### config.mk
export PLATFORM = ihp-sg13g2
export DESIGN_NAME = imm_gen_pipe
export DESIGN_NICKNAME = d
export VERILOG_FILES = /design/src/rtl/imm_pkg.sv /design/src/rtl/imm_decode.sv /design/src/rtl/imm_gen_pipe.sv
export SDC_FILE = /design/constraint.sdc
export NUM_CORES = 1
export LEC_CHECK = 0
export BUFFER_PORTS_ARGS = -buffer_cell sg13g2_buf_2
export CAP_MARGIN = 10
export CORE_MARGIN = 20
export CORE_UTILIZATION = 45
export CTS_BUF_LIST = sg13g2_buf_4
export CTS_CLUSTER_SIZE = 5
export DETAILED_ROUTE_END_ITERATION = 16
export GPL_ROUTABILITY_DRIVEN = 1
export PLACE_DENSITY = 0.74
export SETUP_SLACK_MARGIN = 0.05
export SLEW_MARGIN = 20
export SYNTH_ARGS = -nofsm -noshare
export SYNTH_HDL_FRONTEND = slang
export SYNTH_SLANG_ARGS = --single-unit
### constraint.sdc
create_clock -name clk -period 1.43 [get_ports clk]
set_clock_uncertainty 0.2 [all_clocks]
set_input_delay 0.286 -clock clk [delete_from_list [all_inputs] [get_ports clk]]
set_output_delay 0.286 -clock clk [all_outputs]
set_load 0.02 [all_outputs]
### src/rtl/imm_pkg.sv
// Shared encodings for the pipelined RISC-V immediate generator.
// Format selectors, base opcodes and the entry record used to describe one result.
package imm_pkg;

   typedef enum logic [2:0] {
      IMM_I     = 3'b000,
      IMM_S     = 3'b001,
      IMM_B     = 3'b010,
      IMM_U     = 3'b011,
      IMM_J     = 3'b100,
      IMM_AUTO  = 3'b101,
      IMM_SHAMT = 3'b110,
      IMM_RSVD  = 3'b111
   } imm_op_e;

   localparam logic [6:0] OPC_OP_IMM = 7'b0010011;
   localparam logic [6:0] OPC_LOAD   = 7'b0000011;
   localparam logic [6:0] OPC_JALR   = 7'b1100111;
   localparam logic [6:0] OPC_STORE  = 7'b0100011;
   localparam logic [6:0] OPC_BRANCH = 7'b1100011;
   localparam logic [6:0] OPC_LUI    = 7'b0110111;
   localparam logic [6:0] OPC_AUIPC  = 7'b0010111;
   localparam logic [6:0] OPC_JAL    = 7'b1101111;

   localparam int unsigned XLEN_MAX = 64;

   typedef struct packed {
      logic [XLEN_MAX-1:0] imm;
      logic                illegal;
   } imm_entry_t;

endpackage

### src/rtl/imm_decode.sv
// Combinational immediate extraction: (format, instruction) -> XLEN-bit immediate.
// AUTO resolves the format from the opcode; unknown opcodes and the reserved op flag illegal.
module imm_decode
   import imm_pkg::*;
#(
   parameter int unsigned XLEN = 32
) (
   input  logic [2:0]      i_op,
   input  logic [31:0]     i_instr,
   output logic [XLEN-1:0] o_imm,
   output logic            o_illegal
);

   localparam int unsigned ShW = (XLEN == 64) ? 6 : 5;

   imm_op_e         w_fmt;
   logic [XLEN-1:0] w_sext;

   assign w_sext = {XLEN{i_instr[31]}};

   always_comb begin
      w_fmt = imm_op_e'(i_op);
      if (w_fmt == IMM_AUTO) begin
         case (i_instr[6:0])
            OPC_OP_IMM: w_fmt = (i_instr[14:12] == 3'b001 || i_instr[14:12] == 3'b101)
                                ? IMM_SHAMT : IMM_I;
            OPC_LOAD, OPC_JALR: w_fmt = IMM_I;
            OPC_STORE:          w_fmt = IMM_S;
            OPC_BRANCH:         w_fmt = IMM_B;
            OPC_LUI, OPC_AUIPC: w_fmt = IMM_U;
            OPC_JAL:            w_fmt = IMM_J;
            default:            w_fmt = IMM_RSVD;
         endcase
      end
   end

   always_comb begin
      o_imm     = '0;
      o_illegal = 1'b0;
      case (w_fmt)
         IMM_I: o_imm = {w_sext[XLEN-1:12], i_instr[31:20]};
         IMM_S: o_imm = {w_sext[XLEN-1:12], i_instr[31:25], i_instr[11:7]};
         IMM_B: o_imm = {w_sext[XLEN-1:12], i_instr[7], i_instr[30:25], i_instr[11:8], 1'b0};
         IMM_U: begin
            // Sign fill above bit 31 only matters for XLEN=64.
            o_imm       = w_sext;
            o_imm[31:0] = {i_instr[31:12], 12'b0};
         end
         IMM_J: o_imm = {w_sext[XLEN-1:20], i_instr[19:12], i_instr[20], i_instr[30:21], 1'b0};
         IMM_SHAMT: o_imm = XLEN'(i_instr[20 +: ShW]);
         default: o_illegal = 1'b1;
      endcase
   end

endmodule

### src/rtl/imm_gen_pipe.sv
// Registered immediate generator with a valid/ready interface and a 2-entry skid buffer
// (main M drives the outputs, skid K absorbs one extra request), plus an illegal-request counter.
module imm_gen_pipe
   import imm_pkg::*;
#(
   parameter int unsigned XLEN  = 32,
   parameter int unsigned CNT_W = 8
) (
   input  logic             clk,
   input  logic             rst,
   input  logic             in_valid,
   output logic             in_ready,
   input  logic [2:0]       in_op,
   input  logic [31:0]      in_instr,
   output logic             out_valid,
   input  logic             out_ready,
   output logic [XLEN-1:0]  out_imm,
   output logic             out_illegal,
   output logic [CNT_W-1:0] illegal_cnt
);

   logic [XLEN-1:0]  w_dec_imm;
   logic             w_dec_ill;
   logic             w_acc;
   logic             w_pop;

   logic             r_m_vld;
   logic [XLEN-1:0]  r_m_imm;
   logic             r_m_ill;
   logic             r_k_vld;
   logic [XLEN-1:0]  r_k_imm;
   logic             r_k_ill;
   logic [CNT_W-1:0] r_cnt;

   imm_decode #(
      .XLEN (XLEN)
   ) u_decode (
      .i_op      (in_op),
      .i_instr   (in_instr),
      .o_imm     (w_dec_imm),
      .o_illegal (w_dec_ill)
   );

   // in_ready depends only on K, so out_ready never reaches it combinationally.
   assign in_ready = !r_k_vld;
   assign w_acc    = in_valid && in_ready;
   assign w_pop    = r_m_vld && out_ready;

   always_ff @(posedge clk or negedge rst) begin
      if (!rst) begin
         r_m_vld <= 1'b0;
         r_m_imm <= '0;
         r_m_ill <= 1'b0;
         r_k_vld <= 1'b0;
         r_k_imm <= '0;
         r_k_ill <= 1'b0;
      end else if (w_pop && r_k_vld) begin
         r_m_imm <= r_k_imm;
         r_m_ill <= r_k_ill;
         r_k_vld <= 1'b0;
      end else if (w_acc && (!r_m_vld || w_pop)) begin
         r_m_vld <= 1'b1;
         r_m_imm <= w_dec_imm;
         r_m_ill <= w_dec_ill;
      end else if (w_acc) begin
         r_k_vld <= 1'b1;
         r_k_imm <= w_dec_imm;
         r_k_ill <= w_dec_ill;
      end else if (w_pop) begin
         r_m_vld <= 1'b0;
      end
   end

   always_ff @(posedge clk or negedge rst) begin
      if (!rst) begin
         r_cnt <= '0;
      end else if (w_acc && w_dec_ill && (r_cnt != {CNT_W{1'b1}})) begin
         r_cnt <= r_cnt + 1'b1;
      end
   end

   assign out_valid   = r_m_vld;
   assign out_imm     = r_m_imm;
   assign out_illegal = r_m_ill;
   assign illegal_cnt = r_cnt;

endmodule

==> metrics.md, run 1 <==
| Metric | Value |
|---|---|
| Static leakage | 392 nW |
| Net count reported at finish | 634 |
| Antenna Cells | 0 |
| Outcome | finished, violations left |
| Mapped Cells | 394 |
| Slowest stage delay, CP | 0.19 ns |
| Vias in the first global route | 3602 |
| Clock sink count | 76 |
| HP Start | in_instr[29] |
| Well Taps | 0 |
| Worst-Skew Late Latency | 0.28 ns |
| Core box area | 14300 µm² |
| RSZ-0062 raised after global routing | true |
| Crit-path max FO | 4 |
| Final core utilization | 0.638 |
| Post-synth top flop | dfrbpq_1 |
| Yosys top cell area share | 0.554 |
| Reg-to-reg slack, setup | 0.15 ns |
| Placed Cells | 548 |
| Chip height | 162 µm |
| Area grow syn2layout | 35.5% |
| DR pass1 iterations | 4 |
| DRC | 0 |
| Max-Cap Viols | 0 |
| Die Wd | 162 µm |
| Commonest non-fill, non-tap cells in the layout | buf_2 (95), dfrbpq_1 (75), buf_1 (73), a22oi_1 (40), nand2_1 (38) |
| Total grt overflow | 0 |
| Global-route wire length before repair | 23.1 mm |
| Post-synthesis sequential area ratio | 0.554 |
| Critical Path Slowest Stage Cell | mux2_1 |
| WP data required | 1.40 ns |
| Port-buffer cells | 81 |
| R2r endpoint | illegal_cnt[4] |
| Share of layout cells above drive strength 1 | 0.307 |
| Leading cell type in the layout, fill and taps excluded | buf_2 |
| Slew at the pin closest to its max-slew limit | 0.226 ns |
| WL per Instance | 24.7 µm |
| Syn_area_per_cell | 17.1 µm² |
| Die footprint | 26300 µm² |
| Initial DRC count | 200 |
| Final HPWL from detailed placement | 11.6 mm |
| Finished Cell Area | 9110 µm² |
| Crit path buf inv count | 2 |
| Failing checks | max-fanout violations |
| Synth warn | 1 |
| Initial core utilization | 0.471 |
| Final setup fails | 0 |
| CTS Root Cell | buf_4 |
| Initial antenna violation count | 0 |
| Vias/cell | 5.89 |
| Largest net degree at the start of global routing | 17 |
| Via Count | 3519 |
| Max-fanout violation count | 1 |
| Flip-flop and latch area | 3720 µm² |
| Peak VDD IR | 0.0119 V |
| Tmin final | 1.42 ns |
| Mapped Area | 6720 µm² |
| Hold Path Class | input pin to flop |
| Slew Limit Fails | 0 |
| Cell Area, Placed | 8250 µm² |
| CTS tree | built |
| Crit path DAT | 1.39 ns |
| Row cnt | 31 |
| Delay-heaviest family, CP | compound AO/OA/AOI/OAI gates |
| Filler instances | 709 |
| P per Cell Area | 800 nW/µm² |
| R2R depth | 7 |
| Netlist cell types | 29 |
| Clock Path Buffers | 2 |
| Synth area leader | dfrbpq_1 |
| CTS H-tree depth | 4 |
| Synth area leaders | dfrbpq_1 (55%), nand2_1 (6.7%), a22oi_1 (6.5%) |
| Worst path cell trace | buf_8 -> nand2b_1 -> buf_1 -> nor3_2 -> o21ai_1 -> a21oi_2 -> a21o_2 -> mux2_1 -> mux2_1 |
| Setup Crit Path Kind | input pin to flop |
| Hold Path Sink | out_imm[9] |
| Detailed Route WL | 14.7 mm |
| Clock-pin slew on the worst setup and hold paths | 0.04 ns |
| Cts bufs inserted | 17 |
| Final GP Congestion | 0.538 |
| Final Instance Count excl. Fillers | 597 |
| Critical Path Sink Type | flop |
| F_max | 704 MHz |
| Hold depth | 3 |
| Synthesized Nets | 433 |
| Period utilization | 0.993 |
| Worst r2r src | illegal_cnt[4] |
| Slew HR | 0.910 |
| Final hold slack | 0.0151 ns |
| CP dominant cell by count | mux2_1 |
| CP startpoint kind | input pin |
| Final hold violation count | 0 |
| I/O Pins | 82 |
| Area of the multi-input gates | 2860 µm² |
| Post-route ant nets | 0 |
| Synth Register Bits | 76 |
| Overall global routing resource usage | 0.0767 |
==> timing repair <==
item / CTS / global route
pin swaps: 13 / 25
hold buffers: 10 / 3
hold endpoints to repair: 14 / 4
endpoints found under the setup margin: 36 / 64
resized for setup: 12 / 18
setup buffers: 5 / 11
==> stage by stage <==
step | power, mW | setup slack, ns | setup TNS, ns
CTS | 7.28 | 0.0346 | 0
global placement | 6.25 | -0.243 | -13.64
global route | 7.65 | -0.0281 | -0.147
detailed placement | 6.32 | -0.338 | -18.32
floorplan | 5.46 | -0.116 | -3.25
finish | 7.29 | 0.00945 | 0
==> cells in the mapped netlist (6+ instances only) <==
library cell,instances
a21oi_1,13
nand3_1,26
nand2b_1,6
inv_1,27
xnor2_1,7
buf_1,14
nand2_1,62
and2_1,11
a22oi_1,40
nor3_1,8
a21o_1,20
mux2_1,10
o21ai_1,32
nor2_1,11
dfrbpq_1,76
==> layer usage <==
metal	track usage	up-vias	routed length [µm]
Metal2	0.190	1602	7760
Metal1	-	1838	-
Metal3	0.124	77	6570
Metal4	0.000175	2	407
Metal5	0	-	5
==> how the worst max path moves through the flow <==
stage	to	depth (start not counted)	slack [ns]	start
floorplan	r_k_imm[12]	8	-0.12	in_instr[5]
global placement	out_imm[2]	9	-0.24	in_instr[5]
detailed placement	out_imm[14]	8	-0.34	in_instr[5]
CTS	r_k_imm[4]	9	0.03	in_instr[5]
global route	out_imm[2]	9	-0.03	in_instr[5]
finish	r_k_imm[4]	9	0.009	in_instr[13]
==> kinds of logic after synthesis <==
logic type,count (synthesis),share of synthesized area
multiplexers,10,0.0270
AO/OA/AOI/OAI,111,0.176
flip-flops,76,0.554
XOR/XNOR,7,0.0151
buffers and inverters,46,0.0445
AND/OR/NAND/NOR,144,0.184
==> state kept, by name, summed over array words and instances (netlist names) <==
| register | count |
|---|---|
| illegal_cnt | 8 |
| out_illegal | 1 |
| out_imm | 32 |
| out_valid | 1 |
| r_k_ill | 1 |
| r_k_imm | 32 |
| r_k_vld | 1 |
==> worst min-delay path: cells and delay by family <==
family / cells / cell delay, ns
buffers and inverters: 2 / 0.12
AO/OA/AOI/OAI: 1 / 0.05
==> power breakdown <==
part	total, mW	switching (mW)	internal, mW
Clock	0.907	0.466	0.441
Combinational	1.99	1.08	0.911
Sequential	4.40	0.317	4.08
==> area by class of cell <==
type / instances / share of cell area
Inverter: 27 / 0.0161
Clock buffer: 17 / 0.0271
Clock inverter: 4 / 0.00239
Multi-Input combinational cell: 272 / 0.314
Sequential cell: 76 / 0.409
Timing Repair Buffer: 201 / 0.231
(Power assumes the default switching activity.)
==> inputs of run 2 (changes only) <==
--- a/config.mk
+++ b/config.mk
@@ -13,9 +13,10 @@
 export CTS_CLUSTER_SIZE = 5
 export DETAILED_ROUTE_END_ITERATION = 16
 export GPL_ROUTABILITY_DRIVEN = 1
-export PLACE_DENSITY = 0.74
+export PLACE_DENSITY = 0.73
 export SETUP_SLACK_MARGIN = 0.05
 export SLEW_MARGIN = 20
 export SYNTH_ARGS = -nofsm -noshare
 export SYNTH_HDL_FRONTEND = slang
+export SYNTH_HIERARCHICAL = 1
 export SYNTH_SLANG_ARGS = --single-unit
==> metrics.md, run 2 <==
| Metric | Value |
|---|---|
| I/O Pins | 82 (unchanged) |
| Worst-Skew Late Latency | 0.29 ns (was 0.28 ns) |
| Area grow syn2layout | 21.2% (was 35.5%) |
| Worst path cell trace | buf_8 -> or2_2 -> buf_2 -> nor2_2 -> a22oi_1 -> or4_1 -> a22oi_1 -> o21ai_1 -> buf_4 -> o21ai_1 -> buf_1 -> mux2_1 (was buf_8 -> nand2b_1 -> buf_1 -> nor3_2 -> o21ai_1 -> a21oi_2 -> a21o_2 -> mux2_1 -> mux2_1) |
| Critical Path Sink Type | flop (unchanged) |
| F_max | 598 MHz (was 704 MHz) |
| Row cnt | 33 (was 31) |
| Syn_area_per_cell | 16.7 µm² (was 17.1 µm²) |
| Port-buffer cells | 81 (unchanged) |
| Static leakage | 484 nW (was 392 nW) |
| Max-fanout violation count | 1 (unchanged) |
| Slew HR | 0.876 (was 0.910) |
| Synth top cells by count | nand3_1 (79), dfrbpq_1 (76), inv_1 (58), nand2_1 (49), mux2_1 (38) (was dfrbpq_1 (76), nand2_1 (62), a22oi_1 (40), o21ai_1 (32), inv_1 (27)) |
| CP startpoint kind | input pin (unchanged) |
| Slowest stage delay, CP | 0.25 ns (was 0.19 ns) |
| Peak VDD IR | 0.0120 V (was 0.0119 V) |
| Clock Path Buffers | 2 (unchanged) |
| Well Taps | 0 (unchanged) |
| Main combinational cell family by area after synthesis | simple AND/OR/NAND/NOR gates (unchanged) |
| Chip height | 170 µm (was 162 µm) |
| Area of the multi-input gates | 3240 µm² (was 2860 µm²) |
| Synth Register Bits | 76 (unchanged) |
| Crit path DAT | 1.64 ns (was 1.39 ns) |
| Vias/cell | 5.86 (was 5.89) |
| P per Cell Area | 808 nW/µm² (was 800 nW/µm²) |
| DRC | 0 (unchanged) |
| Yosys top cell area share | 0.488 (was 0.554) |
| Clock power share | 0.123 (was 0.124) |
| Post-synth top flop | dfrbpq_1 (unchanged) |
| Initial core utilization | 0.472 (was 0.471) |
| Final setup fails | 73 (was 0) |
| Antenna Cells | 0 (unchanged) |
| Comb power frac | 0.288 (was 0.272) |
| Switching Share | 0.259 (was 0.255) |
| Post-synthesis sequential area ratio | 0.488 (was 0.554) |
| CP startpoint | in_instr[3] (was in_instr[13]) |
| Most frequent cell after synthesis | nand3_1 (was dfrbpq_1) |
| Pint | 5.54 mW (was 5.43 mW) |
| Cts bufs inserted | 17 (unchanged) |
| DR pass1 iterations | 4 (unchanged) |
| Commonest non-fill, non-tap cells in the layout | buf_2 (100), nand3_1 (79), dfrbpq_1 (76), buf_1 (70), inv_1 (62) (was buf_2 (95), dfrbpq_1 (75), buf_1 (73), a22oi_1 (40), nand2_1 (38)) |
| Simple-gate share of the synthesized area | 0.210 (was 0.184) |
| Synthesized Nets | 496 (was 433) |
| Final hold violation count | 0 (unchanged) |
| Net count reported at finish | 670 (was 634) |
| RSZ-0062 raised after global routing | true (unchanged) |
| Delay-heaviest family, CP | simple AND/OR/NAND/NOR gates (was compound AO/OA/AOI/OAI gates) |
| XOR/XNOR share of the synthesized area | 0.00190 (was 0.0151) |
| Seq pwr share | 0.589 (was 0.603) |
| Synth area leader | dfrbpq_1 (unchanged) |
| CTS Root Cell | buf_4 (unchanged) |
| Hold Path Class | input pin to flop (unchanged) |
| Total grt overflow | 0 (unchanged) |
| Final GP Congestion | 0.525 (was 0.538) |
| Share of layout cells above drive strength 1 | 0.246 (was 0.307) |
| Initial antenna violation count | 0 (unchanged) |
| Final core utilization | 0.572 (was 0.638) |
| Initial DRC count | 119 (was 200) |
| Clock-pin slew on the worst setup and hold paths | 0.04 ns (about the same) |
| Via Count | 3711 (was 3519) |
| Crit-path max FO | 8 (was 4) |
| Largest net degree at the start of global routing | 17 (unchanged) |
| Critical Path Slowest Stage Cell | or4_1 (was mux2_1) |
| Netlist cell types | 37 (was 29) |
| WP data required | 1.40 ns (about the same) |
| Die footprint | 29000 µm² (was 26300 µm²) |
| Flip-flop and latch area | 3720 µm² (about the same) |
| Clock sink count | 76 (unchanged) |
| Reg-to-reg slack, setup | 0.16 ns (was 0.15 ns) |
| Vias in the first global route | 3902 (was 3602) |
| Tmin final | 1.67 ns (was 1.42 ns) |
| Post-route setup slack | -0.242 ns (was 0.00945 ns) |
| HP Start | out_ready (was in_instr[29]) |
| Slew Limit Fails | 0 (unchanged) |
| Synth warn | 4 (was 1) |
| Post-synthesis mux area share | 0.0904 (was 0.0270) |
| Compound-Gate Fraction of Synth Area | 0.115 (was 0.176) |
| Outcome | finished, violations left (unchanged) |
| Setup TNS Final | -13.55 ns (was 0 ns) |
| Overall global routing resource usage | 0.0751 (was 0.0767) |
| Post-route ant nets | 0 (unchanged) |
| Core box area | 16200 µm² (was 14300 µm²) |
| Mapped Area | 7630 µm² (was 6720 µm²) |
| Filler instances | 885 (was 709) |
| Worst r2r src | out_valid (was illegal_cnt[4]) |
| WL per Instance | 24.6 µm (was 24.7 µm) |
| Final HPWL from detailed placement | 12.2 mm (was 11.6 mm) |
| Die Wd | 170 µm (was 162 µm) |
| Setup Crit Path Kind | input pin to flop (unchanged) |
| Slew at the pin closest to its max-slew limit | 0.311 ns (was 0.226 ns) |
| Failing checks | max-fanout violations, negative setup slack (was max-fanout violations) |
| CTS tree | built (unchanged) |
| Global-route wire length before repair | 24.6 mm (was 23.1 mm) |
| Detailed Route WL | 15.6 mm (was 14.7 mm) |
| Crit path buf inv count | 4 (was 2) |
| Max-Cap Viols | 0 (unchanged) |
| Leading cell type in the layout, fill and taps excluded | buf_2 (unchanged) |
| Period utilization | 1.17 (was 0.993) |
| Switching pwr | 1.93 mW (was 1.86 mW) |
| CTS H-tree depth | 4 (unchanged) |
| Mapped Cells | 457 (was 394) |
| Synth area leaders | dfrbpq_1 (49%), nand3_1 (9.4%), mux2_1 (9.0%) (was dfrbpq_1 (55%), nand2_1 (6.7%), a22oi_1 (6.5%)) |
-- run 2: changes by cell type after synthesis, moves of 4 or more --
| cell | previous run | this run |
|---|---|---|
| buf_1 | 14 | 9 |
| a22oi_1 | 40 | 2 |
| nand2_1 | 62 | 49 |
| nor2_1 | 11 | 3 |
| mux2_1 | 10 | 38 |
| nor3_1 | 8 | 3 |
| inv_1 | 27 | 58 |
| a21o_1 | 20 | 36 |
| or2_1 | 4 | 0 |
| xnor2_1 | 7 | 1 |
| buf_2 | 4 | 11 |
| a21oi_1 | 13 | 8 |
| nand3_1 | 26 | 79 |
-- run 2: area by class of cell --
cell class,instances,area share
clock inverters,4,0.00236
repair buffers,184,0.184
multi-input cells,294,0.350
flip-flops and latches,76,0.403
clock buffers,17,0.0267
inverters,58,0.0342
-- run 2: worst register-to-register path, stage by stage, from the launching register on --
cell and delay, ns:
dfrbpq_1 0.24, nand2b_2 0.09, nand2b_2 0.20, buf_1 0.23
mux2_1 0.19
-- run 2: layer usage --
layer	track usage	vias to the layer above	wire length (µm)
Metal2	0.186	1681	8180
Metal5	0	-	11
Metal3	0.122	71	7140
Metal1	-	1955	-
Metal4	0	4	252
-- run 2: stage by stage --
step,hold WS (ns),power (mW),instance area [µm²],instances,setup WS [ns]
3_3_place_gp,0.0998,6.51,8780,600,-0.482
4_1_cts,0.0394,7.52,9180,628,-0.189
5_1_grt,0.0362,7.86,9240,633,-0.327
2_1_floorplan,0.0904,5.76,7660,457,-0.431
6_report,0.0516,7.47,9240,633,-0.242
3_5_place_dp,0.109,6.57,8780,600,-0.558
-- run 2: kinds of logic (layout without fill, tap and decap cells) --
group / Yosys count / in the layout
buf+inv: 87 / 263
mux: 38 / 38
xor+xnor: 1 / 1
simple gates: 175 / 175
compound gates: 80 / 80
flops: 76 / 76
-- run 2: worst paths after layout --
kind / endpoint / cells past startpoint
setup / recovery: r_k_imm[28] / 12
min in group asynchronous: r_k_imm[22] / 2
hold / removal: out_valid / 3
setup reg to reg: r_k_imm[12] / 4
max in group asynchronous: out_imm[25] / 3
hold reg to reg: out_imm[26] / 2
-- run 2: what timing repair did --
action	4_1_cts	5_1_grt
setup endpoints to repair	73	74
setup buffers	10	7
resized for setup	8	8
pin swaps	40	31
hold buffers	0	0
-- run 2: power groups by stage --
stage | Combinational [mW] | Clock (mW) | Sequential [mW]
finish | 2.15 | 0.917 | 4.40
global route | 2.37 | 1.02 | 4.47
CTS | 2.17 | 0.939 | 4.41
detailed placement | 2.13 | 0 | 4.44
global placement | 2.09 | 0 | 4.42
floorplan | 1.18 | 0 | 4.59
==> inputs of run 3 (changes only) <==
--- a/config.mk
+++ b/config.mk
@@ -5,15 +5,15 @@
 export SDC_FILE = /design/constraint.sdc
 export NUM_CORES = 1
 export LEC_CHECK = 0
+export ABC_AREA = 1
 export BUFFER_PORTS_ARGS = -buffer_cell sg13g2_buf_2
 export CAP_MARGIN = 10
-export CORE_MARGIN = 20
 export CORE_UTILIZATION = 45
 export CTS_BUF_LIST = sg13g2_buf_4
 export CTS_CLUSTER_SIZE = 5
 export DETAILED_ROUTE_END_ITERATION = 16
 export GPL_ROUTABILITY_DRIVEN = 1
-export PLACE_DENSITY = 0.73
+export PLACE_DENSITY = 0.74
 export SETUP_SLACK_MARGIN = 0.05
 export SLEW_MARGIN = 20
 export SYNTH_ARGS = -nofsm -noshare
==> metrics.md, run 3 <==
| Metric | Value |
|---|---|
| WP data required | 1.41 ns (was 1.40 ns) |
| Slew HR | 0.899 (was 0.876) |
| Post-route ant nets | 0 (unchanged) |
| Commonest non-fill, non-tap cells in the layout | buf_2 (91), dfrbpq_1 (76), inv_1 (60), nand2_2 (54), buf_1 (53) (was buf_2 (100), nand3_1 (79), dfrbpq_1 (76), buf_1 (70), inv_1 (62)) |
| Syn_area_per_cell | 16.9 µm² (was 16.7 µm²) |
| CP startpoint kind | input pin (unchanged) |
| Worst r2r src | illegal_cnt[0] (was out_valid) |
| Core box area | 15100 µm² (was 16200 µm²) |
| Synth top cells by count | dfrbpq_1 (76), inv_1 (59), nand2_1 (59), o21ai_1 (47), a22oi_1 (33) (was nand3_1 (79), dfrbpq_1 (76), inv_1 (58), nand2_1 (49), mux2_1 (38)) |
| Chip height | 160 µm (was 170 µm) |
| Outcome | finished, violations left (unchanged) |
| Via Count | 3383 (was 3711) |
| Synthesized Nets | 458 (was 496) |
| Antenna Cells | 0 (unchanged) |
| Crit path DAT | 1.49 ns (was 1.64 ns) |
| Share of layout cells above drive strength 1 | 0.392 (was 0.246) |
| Final hold violation count | 0 (unchanged) |
| Clock-pin slew on the worst setup and hold paths | 0.04 ns (about the same) |
| Largest net degree at the start of global routing | 17 (unchanged) |
| Die footprint | 25700 µm² (was 29000 µm²) |
| DR pass1 iterations | 4 (unchanged) |
| Total grt overflow | 0 (unchanged) |
| Netlist cell types | 28 (was 37) |
| Final HPWL from detailed placement | 11.8 mm (was 12.2 mm) |
| Worst-Skew Late Latency | 0.30 ns (was 0.29 ns) |
| Setup Crit Path Kind | input pin to flop (unchanged) |
| Synth Register Bits | 76 (unchanged) |
| I/O Pins | 82 (unchanged) |
| HP Start | in_valid (was out_ready) |
| P per Cell Area | 806 nW/µm² (was 808 nW/µm²) |
| CTS tree | built (unchanged) |
| Post-synth top flop | dfrbpq_1 (unchanged) |
| Global-route wire length before repair | 23.9 mm (was 24.6 mm) |
| Max-Cap Viols | 0 (unchanged) |
| Yosys top cell area share | 0.527 (was 0.488) |
| Filler instances | 810 (was 885) |
| Hold Buf Count CTS | 0 (unchanged) |
| Initial core utilization | 0.468 (was 0.472) |
| Tmin final | 1.52 ns (was 1.67 ns) |
| Initial antenna violation count | 0 (unchanged) |
| Slew Limit Fails | 0 (unchanged) |
| CP startpoint | in_instr[2] (was in_instr[3]) |
| Synth area leader | dfrbpq_1 (unchanged) |
| Clock sink count | 76 (unchanged) |
| Vias in the first global route | 3567 (was 3902) |
| Initial DRC count | 193 (was 119) |
| Vias/cell | 5.77 (was 5.86) |
| Slew at the pin closest to its max-slew limit | 0.254 ns (was 0.311 ns) |
| Crit-path max FO | 8 (unchanged) |
| Static leakage | 440 nW (was 484 nW) |
| Peak VDD IR | 0.0160 V (was 0.0120 V) |
| Metal3 wire len | 6.55 mm (was 7.14 mm) |
| Most frequent cell after synthesis | dfrbpq_1 (was nand3_1) |
| Mapped Area | 7070 µm² (was 7630 µm²) |
| Setup TNS Final | -1.59 ns (was -13.55 ns) |
| Mapped Cells | 419 (was 457) |
| DRC | 0 (unchanged) |
| Max-fanout violation count | 1 (unchanged) |
| Period utilization | 1.06 (was 1.17) |
| Clock Path Buffers | 2 (unchanged) |
| Post-synthesis sequential area ratio | 0.527 (was 0.488) |
| Leading cell type in the layout, fill and taps excluded | buf_2 (unchanged) |
| Post-route setup slack | -0.0869 ns (was -0.242 ns) |
| Hold Path Class | input pin to flop (unchanged) |
| Port-buffer cells | 81 (unchanged) |
| Cts bufs inserted | 17 (unchanged) |
| Synth area leaders | dfrbpq_1 (53%), mux2_1 (6.9%), nand2_1 (6.1%) (was dfrbpq_1 (49%), nand3_1 (9.4%), mux2_1 (9.0%)) |
| F_max | 659 MHz (was 598 MHz) |
| Overall global routing resource usage | 0.0822 (was 0.0751) |
| Well Taps | 0 (unchanged) |
| Critical Path Sink Type | flop (unchanged) |
| WL Metal4 | 367 µm (was 252 µm) |
| Die Wd | 160 µm (was 170 µm) |
| CTS Root Cell | buf_4 (unchanged) |
| Failing checks | max-fanout violations, negative setup slack (unchanged) |
| RSZ-0062 raised after global routing | true (unchanged) |
| WL Metal2 | 8.49 mm (was 8.18 mm) |
| WL per Instance | 26.3 µm (was 24.6 µm) |
| Final core utilization | 0.596 (was 0.572) |
| Row cnt | 32 (was 33) |
| CTS H-tree depth | 4 (unchanged) |
| Final GP Congestion | 0.559 (was 0.525) |
| Area grow syn2layout | 27.3% (was 21.2%) |
| Synth warn | 4 (unchanged) |
| Detailed Route WL | 15.4 mm (was 15.6 mm) |
| Net count reported at finish | 623 (was 670) |
| Final setup fails | 48 (was 73) |
==> run 3: cell type report <==
cell class / instances / area, µm² / area share
Clock inverter: 4 / 21.8 / 0.00242
Clock buffer: 17 / 247 / 0.0274
Timing Repair Buffer: 163 / 1700 / 0.189
Inverter: 67 / 428 / 0.0476
Multi-Input combinational cell: 259 / 2880 / 0.320
Sequential cell: 76 / 3720 / 0.414
==> run 3: critical path, stage by stage <==
cell,delay (ns)
buf_16,0.05
nand3_1,0.14
nor3_2,0.15
nor2_2,0.06
nand2_2,0.05
nand2_2,0.05
nand2_2,0.07
nand3_1,0.11
buf_4,0.11
buf_8,0.08
o21ai_1,0.14
buf_1,0.10
mux2_1,0.09
==> run 3: final timing paths <==
kind,endpoint,slack (ns),depth (start not counted)
max,r_k_imm[26],-0.09,13
min,out_valid,0.05,3
max reg2reg,illegal_cnt[0],0.13,7
min reg2reg,out_imm[13],0.10,2
max in group asynchronous,out_imm[31],0.67,2
min in group asynchronous,r_k_imm[30],0.13,2
==> run 3: routing by layer <==
metal	up-vias	global-route usage	part of all wire
Metal1	1769	-	-
Metal2	1539	0.213	0.55
Metal3	73	0.125	0.42
Metal4	2	0.00106	0.024
Metal5	-	0	0.00026
==> run 3: power breakdown <==
group          switching, mW  internal [mW]  total, mW
sequential             0.321           4.05       4.37
combinational           1.05          0.897       1.95
clock                  0.490          0.441      0.931
total                   1.86           5.39       7.25
==> run 3: logic make-up (layout without fill, tap and decap cells) <==
logic type / after synthesis / after routing / share of synthesized area
simple gates: 135 / 135 / 0.161
compound gates: 88 / 88 / 0.125
buf+inv: 84 / 251 / 0.0955
flops: 76 / 76 / 0.527
mux: 32 / 32 / 0.0834
xor+xnor: 4 / 4 / 0.00822
==> run 3: per-stage QoR <==
step,instance area [µm²],total power [mW],hold WS [ns],std cells,setup slack [ns]
after floorplan,7120,5.52,0.0671,419,-0.165
after global placement,8200,6.20,0.0862,555,-0.344
after detailed placement,8200,6.29,0.0927,555,-0.408
after CTS,8830,7.26,0.0395,585,-0.0340
after global routing,9000,7.61,0.0288,586,-0.151
final,9000,7.25,0.0506,586,-0.0869
==> run 3: timing repair <==
action | 4_1_cts | 5_1_grt
endpoints found under the setup margin | 67 | 73
pin swaps | 49 | 43
hold endpoints to repair | 0 | 0
setup buffers | 10 | 5
resized for setup | 42 | 34
